<file path="src/rtl/pass_arbiter.sv">
// Round-robin grant arbiter with burst cap, merging the granted requester's valid/data stream
// onto one registered output bus and flagging data offered by non-granted requesters.
module pass_arbiter #(
    parameter int unsigned WIDTH     = 8,
    parameter int unsigned N         = 3,
    parameter int unsigned MAX_BURST = 4
) (
    input  logic                 CLK,
    input  logic                 Reset,
    input  logic [N-1:0]         i_Req,
    input  logic [N-1:0]         i_Valid,
    input  logic [N*WIDTH-1:0]   i_Data,
    output logic [N-1:0]         o_Grant,
    output logic                 o_Valid,
    output logic [WIDTH-1:0]     o_Data,
    output logic [$clog2(N)-1:0] o_Src,
    output logic                 o_Err
);

    localparam int unsigned SW = $clog2(N);
    localparam int unsigned BW = (MAX_BURST > 2) ? $clog2(MAX_BURST) : 1;
    localparam logic [BW-1:0] BurstLast = BW'((MAX_BURST == 0) ? 0 : MAX_BURST - 1);

    typedef enum logic [0:0] {StIdle, StOwn} state_e;

    state_e          state_q, state_d;
    logic [N-1:0]    grant_q, grant_d;
    logic [SW-1:0]   ptr_q, ptr_d;
    logic [BW-1:0]   burst_q, burst_d;
    logic            valid_q, valid_d;
    logic [WIDTH-1:0] data_q, data_d;
    logic [SW-1:0]   src_q, src_d;
    logic            err_q, err_d;

    logic [SW-1:0]   owner;
    logic [SW-1:0]   pick;
    logic            hit;
    logic            keep_ok;

    always_comb begin
        owner = '0;
        for (int unsigned i = 0; i < N; i++) begin
            if (grant_q[i]) owner = SW'(i);
        end
    end

    // Owner searches the N-1 others starting after itself; idle searches all N after the pointer.
    always_comb begin
        int unsigned base;
        int unsigned span;
        int unsigned idx;
        hit  = 1'b0;
        pick = owner;
        base = (state_q == StOwn) ? int'(owner) : int'(ptr_q);
        span = (state_q == StOwn) ? N - 1 : N;
        idx  = 0;
        for (int unsigned i = 1; i <= N; i++) begin
            idx = (base + i) % N;
            if (i <= span && !hit && i_Req[idx]) begin
                hit  = 1'b1;
                pick = SW'(idx);
            end
        end
    end

    assign keep_ok = (MAX_BURST == 0) || (burst_q < BurstLast);

    always_ff @(posedge CLK) begin
        if (!Reset) begin
            state_q <= StIdle;
            grant_q <= '0;
            ptr_q   <= SW'(N - 1);
            burst_q <= '0;
            valid_q <= 1'b0;
            data_q  <= '0;
            src_q   <= '0;
            err_q   <= 1'b0;
        end else begin
            state_q <= state_d;
            grant_q <= grant_d;
            ptr_q   <= ptr_d;
            burst_q <= burst_d;
            valid_q <= valid_d;
            data_q  <= data_d;
            src_q   <= src_d;
            err_q   <= err_d;
        end
    end

    always_comb begin
        state_d = state_q;
        grant_d = grant_q;
        ptr_d   = ptr_q;
        burst_d = burst_q;
        unique case (state_q)
            StIdle: begin
                if (hit) begin
                    state_d       = StOwn;
                    grant_d       = '0;
                    grant_d[pick] = 1'b1;
                    ptr_d         = pick;
                    burst_d       = '0;
                end
            end
            StOwn: begin
                if (i_Req[owner] && keep_ok) begin
                    if (MAX_BURST != 0) burst_d = burst_q + 1'b1;
                end else if (hit) begin
                    grant_d       = '0;
                    grant_d[pick] = 1'b1;
                    ptr_d         = pick;
                    burst_d       = '0;
                end else if (i_Req[owner]) begin
                    burst_d = '0;
                end else begin
                    state_d = StIdle;
                    grant_d = '0;
                    burst_d = '0;
                end
            end
            default: begin
                state_d = StIdle;
                grant_d = '0;
            end
        endcase

        // Merge path: only the current owner's data is captured; others are discarded.
        valid_d = 1'b0;
        data_d  = data_q;
        src_d   = src_q;
        if (state_q == StOwn && i_Valid[owner]) begin
            valid_d = 1'b1;
            data_d  = i_Data[owner*WIDTH +: WIDTH];
            src_d   = owner;
        end
        err_d = err_q | (|(i_Valid & ~grant_q));
    end

    always_comb begin
        o_Grant = grant_q;
        o_Valid = valid_q;
        o_Data  = data_q;
        o_Src   = src_q;
        o_Err   = err_q;
    end

endmodule
</file>
<file path="config.mk">
export PLATFORM = ihp-sg13g2
export DESIGN_NAME = pass_arbiter
export DESIGN_NICKNAME = d
export VERILOG_FILES = /design/src/rtl/pass_arbiter.sv
export SDC_FILE = /design/constraint.sdc
export NUM_CORES = 1
export LEC_CHECK = 0
export BUFFER_PORTS_ARGS = -buffer_cell sg13g2_buf_2
export CAP_MARGIN = 20
export CORE_MARGIN = 25
export CORE_UTILIZATION = 40
export CTS_CLUSTER_SIZE = 4
export DETAILED_ROUTE_END_ITERATION = 8
export GPL_TIMING_DRIVEN = 0
export PLACE_DENSITY_LB_ADDON = 0.1
export REMOVE_ABC_BUFFERS = 1
export SETUP_SLACK_MARGIN = 0.1
export SLEW_MARGIN = 0
export SYNTH_ARGS = -nofsm -noshare
export SYNTH_HDL_FRONTEND = slang
export SYNTH_SLANG_ARGS = --single-unit
</file>
<file path="constraint.sdc">
create_clock -name CLK -period 1.65 [get_ports CLK]
set_input_delay 0.2475 -clock CLK [delete_from_list [all_inputs] [get_ports CLK]]
set_output_delay 0.2475 -clock CLK [all_outputs]
set_load 0.005 [all_outputs]
</file>
* Word level (Yosys, flattened, before mapping)
Index checks and enable logic that the tools add are counted.
Storage, ports and cells: flip-flop bits (word level) 20, bits in latches 0, RAM bits 0, bits in read-only memories 0, output and inout port bits 15, word-level logic and storage cells 84, memories 0
Operators by class: add/subtract/negate cells 4, multipliers 0, div/mod/pow operators 3, order comparisons 10, equality and inequality tests 3, shift-type cells 1, mux-type cells 39, bitwise operators 4, reductions and logical operators 12
Operators with widths (number):
- $lt A32 B3 Y1 const B | 3
- $mod A32 B2 Y32 const B | 3
- $shiftx A24 B6 Y8 | 1
- $mux W2 | 9
- $mux W1 | 16
- $mux W3 | 4
- $bmux W1 S2 | 5
- $logic_and A1 B1 Y1 | 8
- $pmux W2 S2 | 2
- $add A2 B2 Y3 const B | 2
- $lt A2 B3 Y1 const B | 2
- $pmux W3 S2 | 1
- $le A2 B2 Y1 const A | 2
- $ne A2 B2 Y1 const B | 2
- $add A2 B1 Y3 const B | 1
- $and A3 B3 Y3 | 1
- $ne A3 B3 Y1 const B | 1
- $not A3 Y3 | 1
- $reduce_and A3 Y1 | 1
- $reduce_or A3 Y1 | 1
- $add A2 B1 Y2 const B | 1
- $demux W1 S2 | 1
- $ge A2 B1 Y1 const B | 1
- $le A1 B2 Y1 const A | 1
- other kinds (5) | 6

* Longest topological paths before layout
Gate-level depths: netlist of run 1.
word-level depth 24, gate-level depth with buffers 7, depth with buffers taken out 6

* Least setup slack after synthesis of run 1
Ideal clock, no wire load.
path kind input to register, start in i_Req[0], end reg grant_q[1], in the netlist o_Grant[1], setup time 0.128 ns, arrival time 1.054 ns, required time 1.522 ns, slack 0.468 ns, cell stages on the path 7, cells stage by stage buf_4 -> mux2_1 -> mux2_2 -> and2_1 -> a221oi_1 -> nand2_1 -> o21ai_1
On the way: word-level cells in the longest chain between the ends 19, elaborated cells on any way between the ends 35, classes of those cells 2 x order compare; 3 x eq/ne; 20 x mux; 10 x reduce/logical
RTL lines:
- start: declaration | RTL line 10 | input logic [N-1:0] i_Req,
- $bmux W1 S2 | RTL line 59 | if (i <= span && !hit && i_Req[idx]) begin
- $mux W1 (not written as such) | RTL line 59
- $logic_and A1 B1 Y1 | RTL line 59
- $mux W1 | RTL line 59
- $logic_not A1 Y1 | RTL line 59
- $logic_and A1 B1 Y1 (2 in series) | RTL line 59
- $mux W1 | RTL line 59
- $logic_not A1 Y1 | RTL line 59
- $logic_and A1 B1 Y1 (2 in series) | RTL line 59
- $mux W2 | RTL line 59
- $lt A2 B3 Y1 (not written as such) / $ge A2 B1 Y1 (equally long branches) | RTL line 100, 110
- $logic_and A1 B1 Y1 (not written as such) | RTL line 100, 110
- $mux W1 (not written as such) | RTL line 100, 110
- $demux W1 S2 | RTL line 100, 110
- $mux W3 | RTL line 108 | end else if (hit) begin
- $mux W3 | RTL line 106 | if (i_Req[owner] && keep_ok) begin
- $pmux W3 S2 | RTL line 95 | unique case (state_q)
- end signal: assignment | RTL line 80 | grant_q <= grant_d;
- end: declaration | RTL line 27 | logic [N-1:0] grant_q, grant_d;
Several ways; a longest one is shown, not always the timed one. The select of a mux whose other input is x is not followed. A chain may end at the register's enable or synchronous reset.

* Final worst setup path of run 1
start reg grant_q[1], in the netlist o_Grant[1], end reg grant_q[0], in the netlist o_Grant[0]
On the way: word-level cells in the longest chain between the ends 24, elaborated cells on any way between the ends 44, classes of those cells 3 x add/sub; 3 x div; 2 x order compare; 3 x eq/ne; 23 x mux; 10 x reduce/logical
RTL lines:
- $mux W1 * | RTL line 43 | if (grant_q[i]) owner = SW'(i);
- $mux W2 * | RTL line 43
- $mux W2 | RTL line 54 | base = (state_q == StOwn) ? int'(owner) : int'(ptr_q);
- $add A2 B1 Y3 | RTL line 58 | idx = (base + i) % N;
- $mod A32 B2 Y32 | RTL line 58
- $bmux W1 S2 | RTL line 59
- $mux W1 (not written as such) | RTL line 59
- $logic_and A1 B1 Y1 | RTL line 59
- [... 8 more ...]
- $mux W2 | RTL line 59
- $lt A2 B3 Y1 (not written as such) / $ge A2 B1 Y1 (equally long branches) | RTL line 100, 110
- $logic_and A1 B1 Y1 (not written as such) | RTL line 100, 110
- $mux W1 (not written as such) | RTL line 100, 110
- $demux W1 S2 | RTL line 100, 110
- $mux W3 | RTL line 108
- $mux W3 | RTL line 106
- $pmux W3 S2 | RTL line 95
Every way passes the cells marked *; elsewhere a longest branch is shown, timed or not. The select of a mux whose other input is x is not followed.

==> out/qor.yml, run 1 <==
outcome: "finished clean"
start_util_pct: 43.1
critical_path_class: "reg2reg"
die_h_um: 131
min_from: "Reset"
rows: 20
drive_gt1_share_pct: 22.4
clkTransAtPathRegs_ps: 40
rr_worst_depth: 9
cts-hold-fix-buffers: 0
fp.dieW_um: 131
synth_area_um2: 2600
end_kind: "register"
min_path_cells: 2
skew_ps: 3.85
insertedDiodeCount: 0
ys.flop_type: "dfrbpq_1"
finalHoldViolCount: 0
cts_tree: "built"
io_buffers: 46
wirelength_um: 6300
synth.distinct_cells: 29
yosysTopAreaCell: "dfrbpq_1"
cts-buffers-inserted: 5
viasPerCell: 5.52
fin_crit_ps: 1500
max_freq_mhz: 668
gr-total-overflow: 0
cts.sinks: 20
place_hpwl_um: 5180
synth.top_cell.area_share_pct: 37.7
dr_wl_metal3_um: 2780
die_area_um2: 17000
layout_setup_ws_ps: 152
seq_area_frac_synth_pct: 37.7
drv_fanout: 0
slew_viol_final: 0
syn2layout_area_growth_pct: 25.9
whs_ps: 256
drv_cap: 0
grt_pass1_vias: 1558
grt_max_degree: 9
drc_errors: 0
track_usage_pct: 5.04
netlist_instances: 195
vdd_ir_drop_max_mv: 2.18
worstMarginPinSlew_ps: 230
antenna_left: 0
start_kind: "register"
drtIter0Drc: 82
reg2reg_from: "o_Grant[1]"
routed-via-count: 1502
clk_latency_ps: 190
crit_arrival_ps: 1550
rsz0062_at_grt: "yes"
grt_pass1_wl_um: 9630
firstDrtPassIters: 4
antenna_found_initial: 0
postSynthAreaPerCell_um2: 13.3
worstPathRequired_ps: 1700
synth.area.top_cells: "dfrbpq_1 (38%), a21oi_1 (9.8%), nand2_1 (7.5%)"
wire_per_inst_um: 23.2
routedLengthmetal2_um: 3420
core_um2: 6020
ios: 47
relSlewSlack_pct: 90.8
reg2reg_slack_ps: 150
reg2reg_to: "o_Grant[0]"
gp_congestion: 0.510
cts_max_level: 2
p_leak_nw: 184
taps: 0
hold_end: "burst_q[0]"
final_nets: 306
cp_max_fo: 8
pre_cts_slack_ps: -24.4
metal4WireLength_um: 101
ys_warn_count: 1
fin_crit_sh_pct: 90.8
power_density_nw_per_um2: 383
root_buffer: "buf_4"
hold_path.class: "in2reg"
setup_viol: 0
ys_ff_latch: 20
cts_buffer_depth: 2
critical path, cell delays in order, from the launching register on:
cell	delay (ps)
dfrbpq_1	190
buf_1	150
buf_2	180
inv_2	80
buf_4	120
a21o_1	110
o21ai_1	90
a221oi_1	130
or3_1	170
a221oi_1	130
report_power, final:
group          total, mW  internal [mW]  switching, mW
clock network      0.223          0.111          0.112
logic              0.305          0.141          0.164
registers          0.722          0.705         0.0169
metal layers:
layer	part of all wire, %	global-route usage (%)	vias up
Metal5	0	0	-
Metal4	1.6	0	0
Metal3	44	8.14	14
Metal2	54	12.5	670
Metal1	-	-	818
cells in the final DEF (no fill, tap or decap), drive strengths merged:
cell type  Yosys  routed
nand2b        11      11
a21oi         28      28
o21ai         20      20
a22oi          5       5
mux2           4       4
nand3          3       3
nand2         27      27
and3           1       1
nand3b         1       1
a221oi         3       3
inv            7       7
nor4           2       2
dfrbpq        20      20
nor2          13      13
nor2b          6       6
and2          13      13
a21o           5       5
nor3           2       2
tiehi          1      20
nand4          3       3
and4           1       1
or3            2       2
buf           15      73
or2            2       2
sequential cells by signal, indices dropped and copies added (netlist names):
signal and count:
o_Err 1, burst_q 2, o_Data 8, o_Grant 3, ptr_q 2, state_q 1
o_Valid 1, o_Src 2
worst max path at each step:
stage | startpoint | end | slack [ps] | cells past startpoint
after floorplan | o_Grant[2] | o_Grant[1] | 340 | 6
after global placement | o_Grant[2] | o_Src[0] | -5 | 5
after detailed placement | o_Grant[1] | o_Grant[0] | -20 | 9
after CTS | o_Grant[1] | o_Grant[0] | 100 | 9
after global routing | o_Grant[1] | o_Grant[0] | 90 | 8
final | o_Grant[1] | o_Grant[0] | 150 | 9
layout make-up:
cell class / instances / area, um^2
Tie cell: 20 / 145
Timing Repair Buffer: 68 / 610
Clock buffer: 5 / 72.6
Sequential cell: 20 / 980
Multi-Input combinational cell: 152 / 1420
Inverter: 7 / 39.9
Fill cell: 375 / 2760
per-stage QoR:
stage	setup TNS [ps]	std cells	power [mW]	utilization, %	cell area (um^2)
2_1_floorplan	0	199	0.899	-	2580
3_3_place_gp	-4.70	245	0.997	49.8	3000
3_5_place_dp	-24.4	266	1.02	52.3	3150
4_1_cts	0	271	1.25	53.6	3230
5_1_grt	0	272	1.32	54.2	3270
6_report	0	272	1.25	54.2	3270
logic make-up (layout without fill, tap and decap cells):
kind of cell	after synthesis	count (layout)	synth area share (%)
compound gates	61	61	23.0
mux	4	4	2.87
other cells	1	20	0.280
simple gates	87	87	28.9
flops	20	20	37.7
buf+inv	22	80	7.27
synth_stat cells (3+ instances only):
cell type / n
inv_1: 7
and2_1: 13
dfrbpq_1: 20
nand3_1: 3
o21ai_1: 20
nand2_1: 27
buf_1: 6
nor2b_1: 6
a221oi_1: 3
nand2b_1: 11
buf_2: 6
mux2_1: 3
nor2_1: 12
nand4_1: 3
a21o_1: 5
a21oi_1: 28
a22oi_1: 5
repair_timing:
action | CTS | global route
resized for setup | 3 | 8
setup buffers | 0 | 1
endpoints found under the setup margin | 8 | 9
pin swaps | 0 | 1
(Power assumes the default switching activity.)
==> run 2, diff against run 1 <==
- ABC_AREA: default -> 1
==> out/qor.yml, run 2 <==
outcome: "finished clean"
rsz0062_at_grt: "yes"
placed_cells: 250  # -6.0%
routed-via-count: 1367  # -9.0%
yosysTopAreaCell: "dfrbpq_1"
power_density_nw_per_um2: 617  # +61%
hold_path.class: "in2reg"
grt_util_metal3_pct: 7.78  # -0.36 points
cts_buffer_depth: 2  # unchanged
seq_area_frac_synth_pct: 40.8  # +3.0 points
firstDrtPassIters: 4  # unchanged
synth.distinct_cells: 22  # -24%
taps: 0  # unchanged
layout_setup_ws_ps: 98.5  # -53.5 ps
die_area_um2: 16300  # -4.6%
synth.area.top_cells: "dfrbpq_1 (41%), o21ai_1 (11%), nand2_1 (8.8%)"
power_frac_seq_pct: 44.3  # -14 points
ys.flop_type: "dfrbpq_1"
drtIter0Drc: 42  # -49%
root_buffer: "buf_4"
setup_viol: 0  # unchanged
p_sw_share_pct: 32.9  # +9.5 points
insertedDiodeCount: 0  # unchanged
final.setup.tns_ps: 0  # unchanged
pre_cts_slack_ps: -368  # -344 ps
slew_viol_final: 0  # unchanged
busiest_layer: "Metal2"
p_leak_nw: 170  # -7.4%
clk_latency_ps: 190  # about the same
start_kind: "register"
cts_max_level: 2  # unchanged
grtUsagemetal2_pct: 11.7  # -0.76 points
layout_commonest_cell: "buf_2"
drv_fanout: 0  # unchanged
relSlewSlack_pct: 92.2  # +1.3 points
fin_crit_ps: 1550  # +53.5 ps
critical_path_class: "reg2reg"
io_buffers: 46  # unchanged
synth.top_cell.area_share_pct: 40.8  # +3.0 points
layout_common_cells: "buf_2 (49), o21ai_1 (29), buf_1 (29)"
drc_errors: 0  # unchanged
max_freq_mhz: 645  # -3.4%
track_usage_pct: 4.77  # -0.27 points
netlist_instances: 180  # -7.7%
wire_per_inst_um: 20.1  # -13%
p_int_mw: 1.37  # +43%
final_cells: 278  # +2.2%
synth_commonest_cells: "nand2_1 (29), o21ai_1 (29), dfrbpq_1 (20), nor2_1 (19), a21oi_1 (16)"
drv_cap: 0  # unchanged
fp.dieW_um: 127  # -2.4%
grt_max_degree: 9  # unchanged
end_kind: "register"
clkTransAtPathRegs_ps: 40  # about the same
fin_crit_sh_pct: 94.0  # +3.2 points
final_nets: 312  # +2.0%
cts-buffers-inserted: 5  # unchanged
vdd_ir_drop_max_mv: 4.22  # +94%
worstMarginPinSlew_ps: 196  # -33.7 ps
skew_ps: 2.70  # -1.16 ps
antenna_found_initial: 0  # unchanged
postSynthAreaPerCell_um2: 13.3  # +0.23%
drive_gt1_share_pct: 32.4  # +9.9 points
viasPerCell: 4.92  # -11%
finalHoldViolCount: 0  # unchanged
cts-hold-fix-buffers: 0  # unchanged
gr-total-overflow: 0  # unchanged
place_hpwl_um: 4470  # -14%
die_h_um: 127  # -2.4%
crit_arrival_ps: 1620  # +70 ps
antenna_left: 0  # unchanged
whs_ps: 280  # +24.0 ps
core_um2: 5810  # -3.6%
grt_pass1_wl_um: 8380  # -13%
cp_max_fo: 5  # -3
largest_register_ffs: 8  # unchanged
use_metal4_pct: 0  # unchanged
ios: 47  # unchanged
ys_ff_latch: 20  # unchanged
pwr-share-comb_pct: 45.4  # +21 points
cts_tree: "built"
gp_congestion: 0.516  # +1.1%
cts.sinks: 20  # unchanged
synth_area_um2: 2400  # -7.5%
wirelength_um: 5590  # -11%
syn2layout_area_growth_pct: 38.2
grt_pass1_vias: 1379  # -11%
p_sw_uw: 673  # +130%
ys_warn_count: 1  # unchanged
start_util_pct: 41.4  # -1.7 points
worstPathRequired_ps: 1720  # +20 ps
clkPwrFrac_pct: 10.3  # -7.6 points
rows: 20  # unchanged
## run 2: cell types whose count changed after synthesis, sizes merged, moves of 3 or more
| cell | change |
|---|---|
| o21ai | +9 |
| buf | -9 |
| inv | +6 |
| nor2 | +10 |
| nand4 | -3 |
| mux2 | -4 |
| a21o | -5 |
| and2 | -13 |
| a22oi | -4 |
| nand3 | +11 |
| nand2 | +7 |
| a21oi | -11 |
## run 2: power groups by stage
stage	registers (mW)	clock network [mW]	logic, mW
after global placement	0.921	0	0.713
after detailed placement	0.912	0	0.753
after CTS	0.907	0.215	0.825
final	0.907	0.211	0.929
after floorplan	0.910	0	0.504
after global routing	0.923	0.239	1.05
## run 2: worst paths after layout
path / from / to / slack, ps / cells after the start
hold / removal: i_Data[19] / o_Data[3] / 280 / 3
setup / recovery: o_Grant[2] / o_Grant[0] / 100 / 16
hold reg to reg: o_Src[0] / o_Src[0] / 300 / 2
setup reg to reg: o_Grant[2] / o_Grant[0] / 100 / 16
## run 2: kinds of logic after synthesis
family | synth area share (%)
compound gates | 18.7
simple gates | 32.6
flops | 40.8
other cells | 0.302
buf+inv | 7.70
## run 2: per-stage QoR
step           utilization, %  total power [mW]  area [um^2]
2_1_floorplan               -              1.41         2460
3_3_place_gp             49.5              1.63         2880
3_5_place_dp             50.9              1.67         2960
4_1_cts                  54.3              1.95         3150
5_1_grt                  57.2              2.21         3320
6_report                 57.2              2.05         3320
## run 2: layout make-up
type	count	area, um^2
repair buffers	80	724
multi-input cells	140	1290
inverters	13	105
tie cells	20	145
clock buffers	5	72.6
flip-flops and latches	20	983
fillers	349	2490
## run 2: metal layers
layer   routed length (um)  vias up
Metal1                   -      797
Metal2                3080      561
Metal3                2420        9
Metal4                  88        0
Metal5                   0        -
## run 2: timing repair
item,4_1_cts,5_1_grt
hold endpoints to repair,0,0
pin swaps,3,11
cloned,0,0
gates resized for setup,9,19
setup buffers,12,12
endpoints found under the setup margin,8,11
## run 2: critical path, cell delays in order (launching register included)
cell      delay [ps]
dfrbpq_2         200
buf_8             90
inv_16            30
buf_16            60
nand3_1           50
nand3_1          200
buf_1            110
nand3_1           40
nand2_2           80
nor2_2           120
nand2_2           80
inv_2             50
nor2_2            50
nor2b_2           90
nand2_2           60
nor2b_2           90
nor2b_2           40
==> run 3, diff against run 2 <==
- CORE_MARGIN: 25 -> default
- REMOVE_ABC_BUFFERS: 1 -> default
==> out/qor.yml, run 3 (synthesis gave the netlist of run 2 again) <==
relSlewSlack_pct: 91.8  # -0.35 points
drtIter0Drc: 48  # +14%
firstDrtPassIters: 4  # unchanged
viasPerCell: 5.06  # +2.9%
worstMarginPinSlew_ps: 205  # +8.77 ps
vdd_ir_drop_max_mv: 5.28  # +25%
slew_viol_final: 0  # unchanged
p_leak_nw: 167  # -2.0%
taps: 0  # unchanged
pwr-share-comb_pct: 44.2  # -1.2 points
track_usage_pct: 6.28  # +1.5 points
grt_pass1_vias: 1422  # +3.1%
end_kind: "register"
critical_path_class: "reg2reg"
p_sw_uw: 658  # -2.2%
fp.dieW_um: 112  # -12%
worstPathRequired_ps: 1720  # about the same
fin_area_um2: 3310  # -0.38%
layout_common_cells: "buf_2 (49), o21ai_1 (29), buf_1 (27)"
skew_ps: 3.45  # +0.749 ps
clkPwrFrac_pct: 10.6  # +0.3 points
crit_arrival_ps: 1590  # -30 ps
crit_top_cell: "nand2_2"
insertedDiodeCount: 0  # unchanged
min_path_cells: 3  # unchanged
gr-total-overflow: 0  # unchanged
outcome: "finished clean"
start_util_pct: 41.4  # unchanged
drc_errors: 0  # unchanged
io_buffers: 46  # unchanged
gp_congestion: 0.545  # +5.7%
pre_cts_slack_ps: -78.3  # +290 ps
crit_chain: "buf_16, inv_16, buf_16, nand3_1, nand2_2, nand2_2, nand3_1, nand2_2, nor2_2, nand2_2, inv_2, nor2_2, nor2b_2, nand2_1, nor2b_2, nor2b_2"
placed_area_um2: 3000  # +1.5%
cpPeakStageDelay_ps: 200  # about the same
syn2layout_area_growth_pct: 37.7
drv_cap: 0  # unchanged
reg2reg_to: "o_Grant[0]"
final.setup.tns_ps: 0  # unchanged
fin_crit_sh_pct: 92.0  # -2.0 points
min_from: "Reset"
antenna_left: 0  # unchanged
cts_max_level: 2  # unchanged
root_buffer: "buf_4"
final_util_pct: 57.0  # -0.22 points
fin_crit_ps: 1520  # -32.8 ps
largest_register_ffs: 8  # unchanged
antenna_found_initial: 0  # unchanged
max_freq_mhz: 658  # +2.2%
core_um2: 5810  # unchanged
cts_buffer_depth: 2  # unchanged
ios: 47  # unchanged
drv_fanout: 0  # unchanged
grt_max_degree: 9  # unchanged
rr_worst_depth: 16  # unchanged
die_h_um: 112  # -12%
wire_per_inst_um: 20.0  # -0.43%
rows: 20  # unchanged
cts.sinks: 20  # unchanged
hold_path.class: "in2reg"
reg2reg_from: "o_Grant[2]"
cts_tree: "built"
layout_commonest_cell: "buf_2"
place_hpwl_um: 4380  # -2.1%
crit_slowest_cell: "dfrbpq_2"
setup_viol: 0  # unchanged
grt_pass1_wl_um: 8670  # +3.4%
power_density_nw_per_um2: 608  # -1.4%
crit_start: "o_Grant[2]"
clkTransAtPathRegs_ps: 40  # about the same
clk_latency_ps: 190  # about the same
cts-buffers-inserted: 5  # unchanged
layout_setup_ws_ps: 131  # +32.8 ps
reg2reg_slack_ps: 130  # +30 ps
routed-via-count: 1397  # +2.2%
final_nets: 310  # -0.64%
report.power.total_mw: 2.01  # -1.8%
finalHoldViolCount: 0  # unchanged
cts-hold-fix-buffers: 0  # unchanged
p_int_mw: 1.35  # -1.5%
p_sw_share_pct: 32.7  # -0.15 points
drive_gt1_share_pct: 31.2  # -1.2 points
power_frac_seq_pct: 45.2  # +0.9 points
cp_max_fo: 7  # +2
wirelength_um: 5520  # -1.1%
rsz0062_at_grt: "yes"
die_area_um2: 12700  # -22%
start_kind: "register"
hold_end: "o_Src[0]"
run 3: area by class of cell:
cell class / count / area (um^2)
buffer: 6 / 81.6
clock buffer: 5 / 72.6
fill: 376 / 2500
timing repair buffer: 72 / 650
inverter: 13 / 105
sequential: 20 / 983
tie: 20 / 145
multi-input combinational: 140 / 1270
run 3: how the worst max path moves through the flow:
stage	end	depth (start not counted)
finish	o_Grant[0]	16
detailed placement	o_Grant[2]	15
global placement	o_Grant[2]	14
global route	o_Grant[2]	15
floorplan	o_Grant[0]	17
CTS	o_Grant[0]	18
run 3: power groups by stage:
stage	logic [mW]	clock network (mW)	registers, mW
CTS	0.824	0.222	0.909
global route	0.992	0.242	0.922
detailed placement	0.762	0	0.916
finish	0.890	0.213	0.909
global placement	0.745	0	0.913
floorplan	0.536	0	0.902
run 3: through the flow:
step           cells  hold slack, ps
5_1_grt          276             240
3_5_place_dp     251             288
3_3_place_gp     245             280
2_1_floorplan    199             272
4_1_cts          268             231
6_report         276             240
run 3: per-layer routing:
| metal | vias up | wire [um] | share of wire, % | global-route usage [%] |
|---|---|---|---|---|
| Metal3 | 12 | 2260 | 41 | 9.68 |
| Metal2 | 598 | 3200 | 58 | 16.3 |
| Metal1 | 787 | - | - | - |
| Metal4 | 0 | 66 | 1.2 | 0 |
| Metal5 | - | 0 | 0 | 0 |
run 3: worst max-delay path, delay by kind of cell (launching register included):
kind / cells / cell delay (ps)
buffers and inverters: 4 / 230
flip-flops: 1 / 200
AND/OR/NAND/NOR: 12 / 980
run 3: repair_timing:
| item | CTS | global route |
|---|---|---|
| endpoints found under the setup margin | 7 | 10 |
| pin swaps | 6 | 12 |
| gates resized for setup | 8 | 13 |
| setup buffers | 12 | 8 |
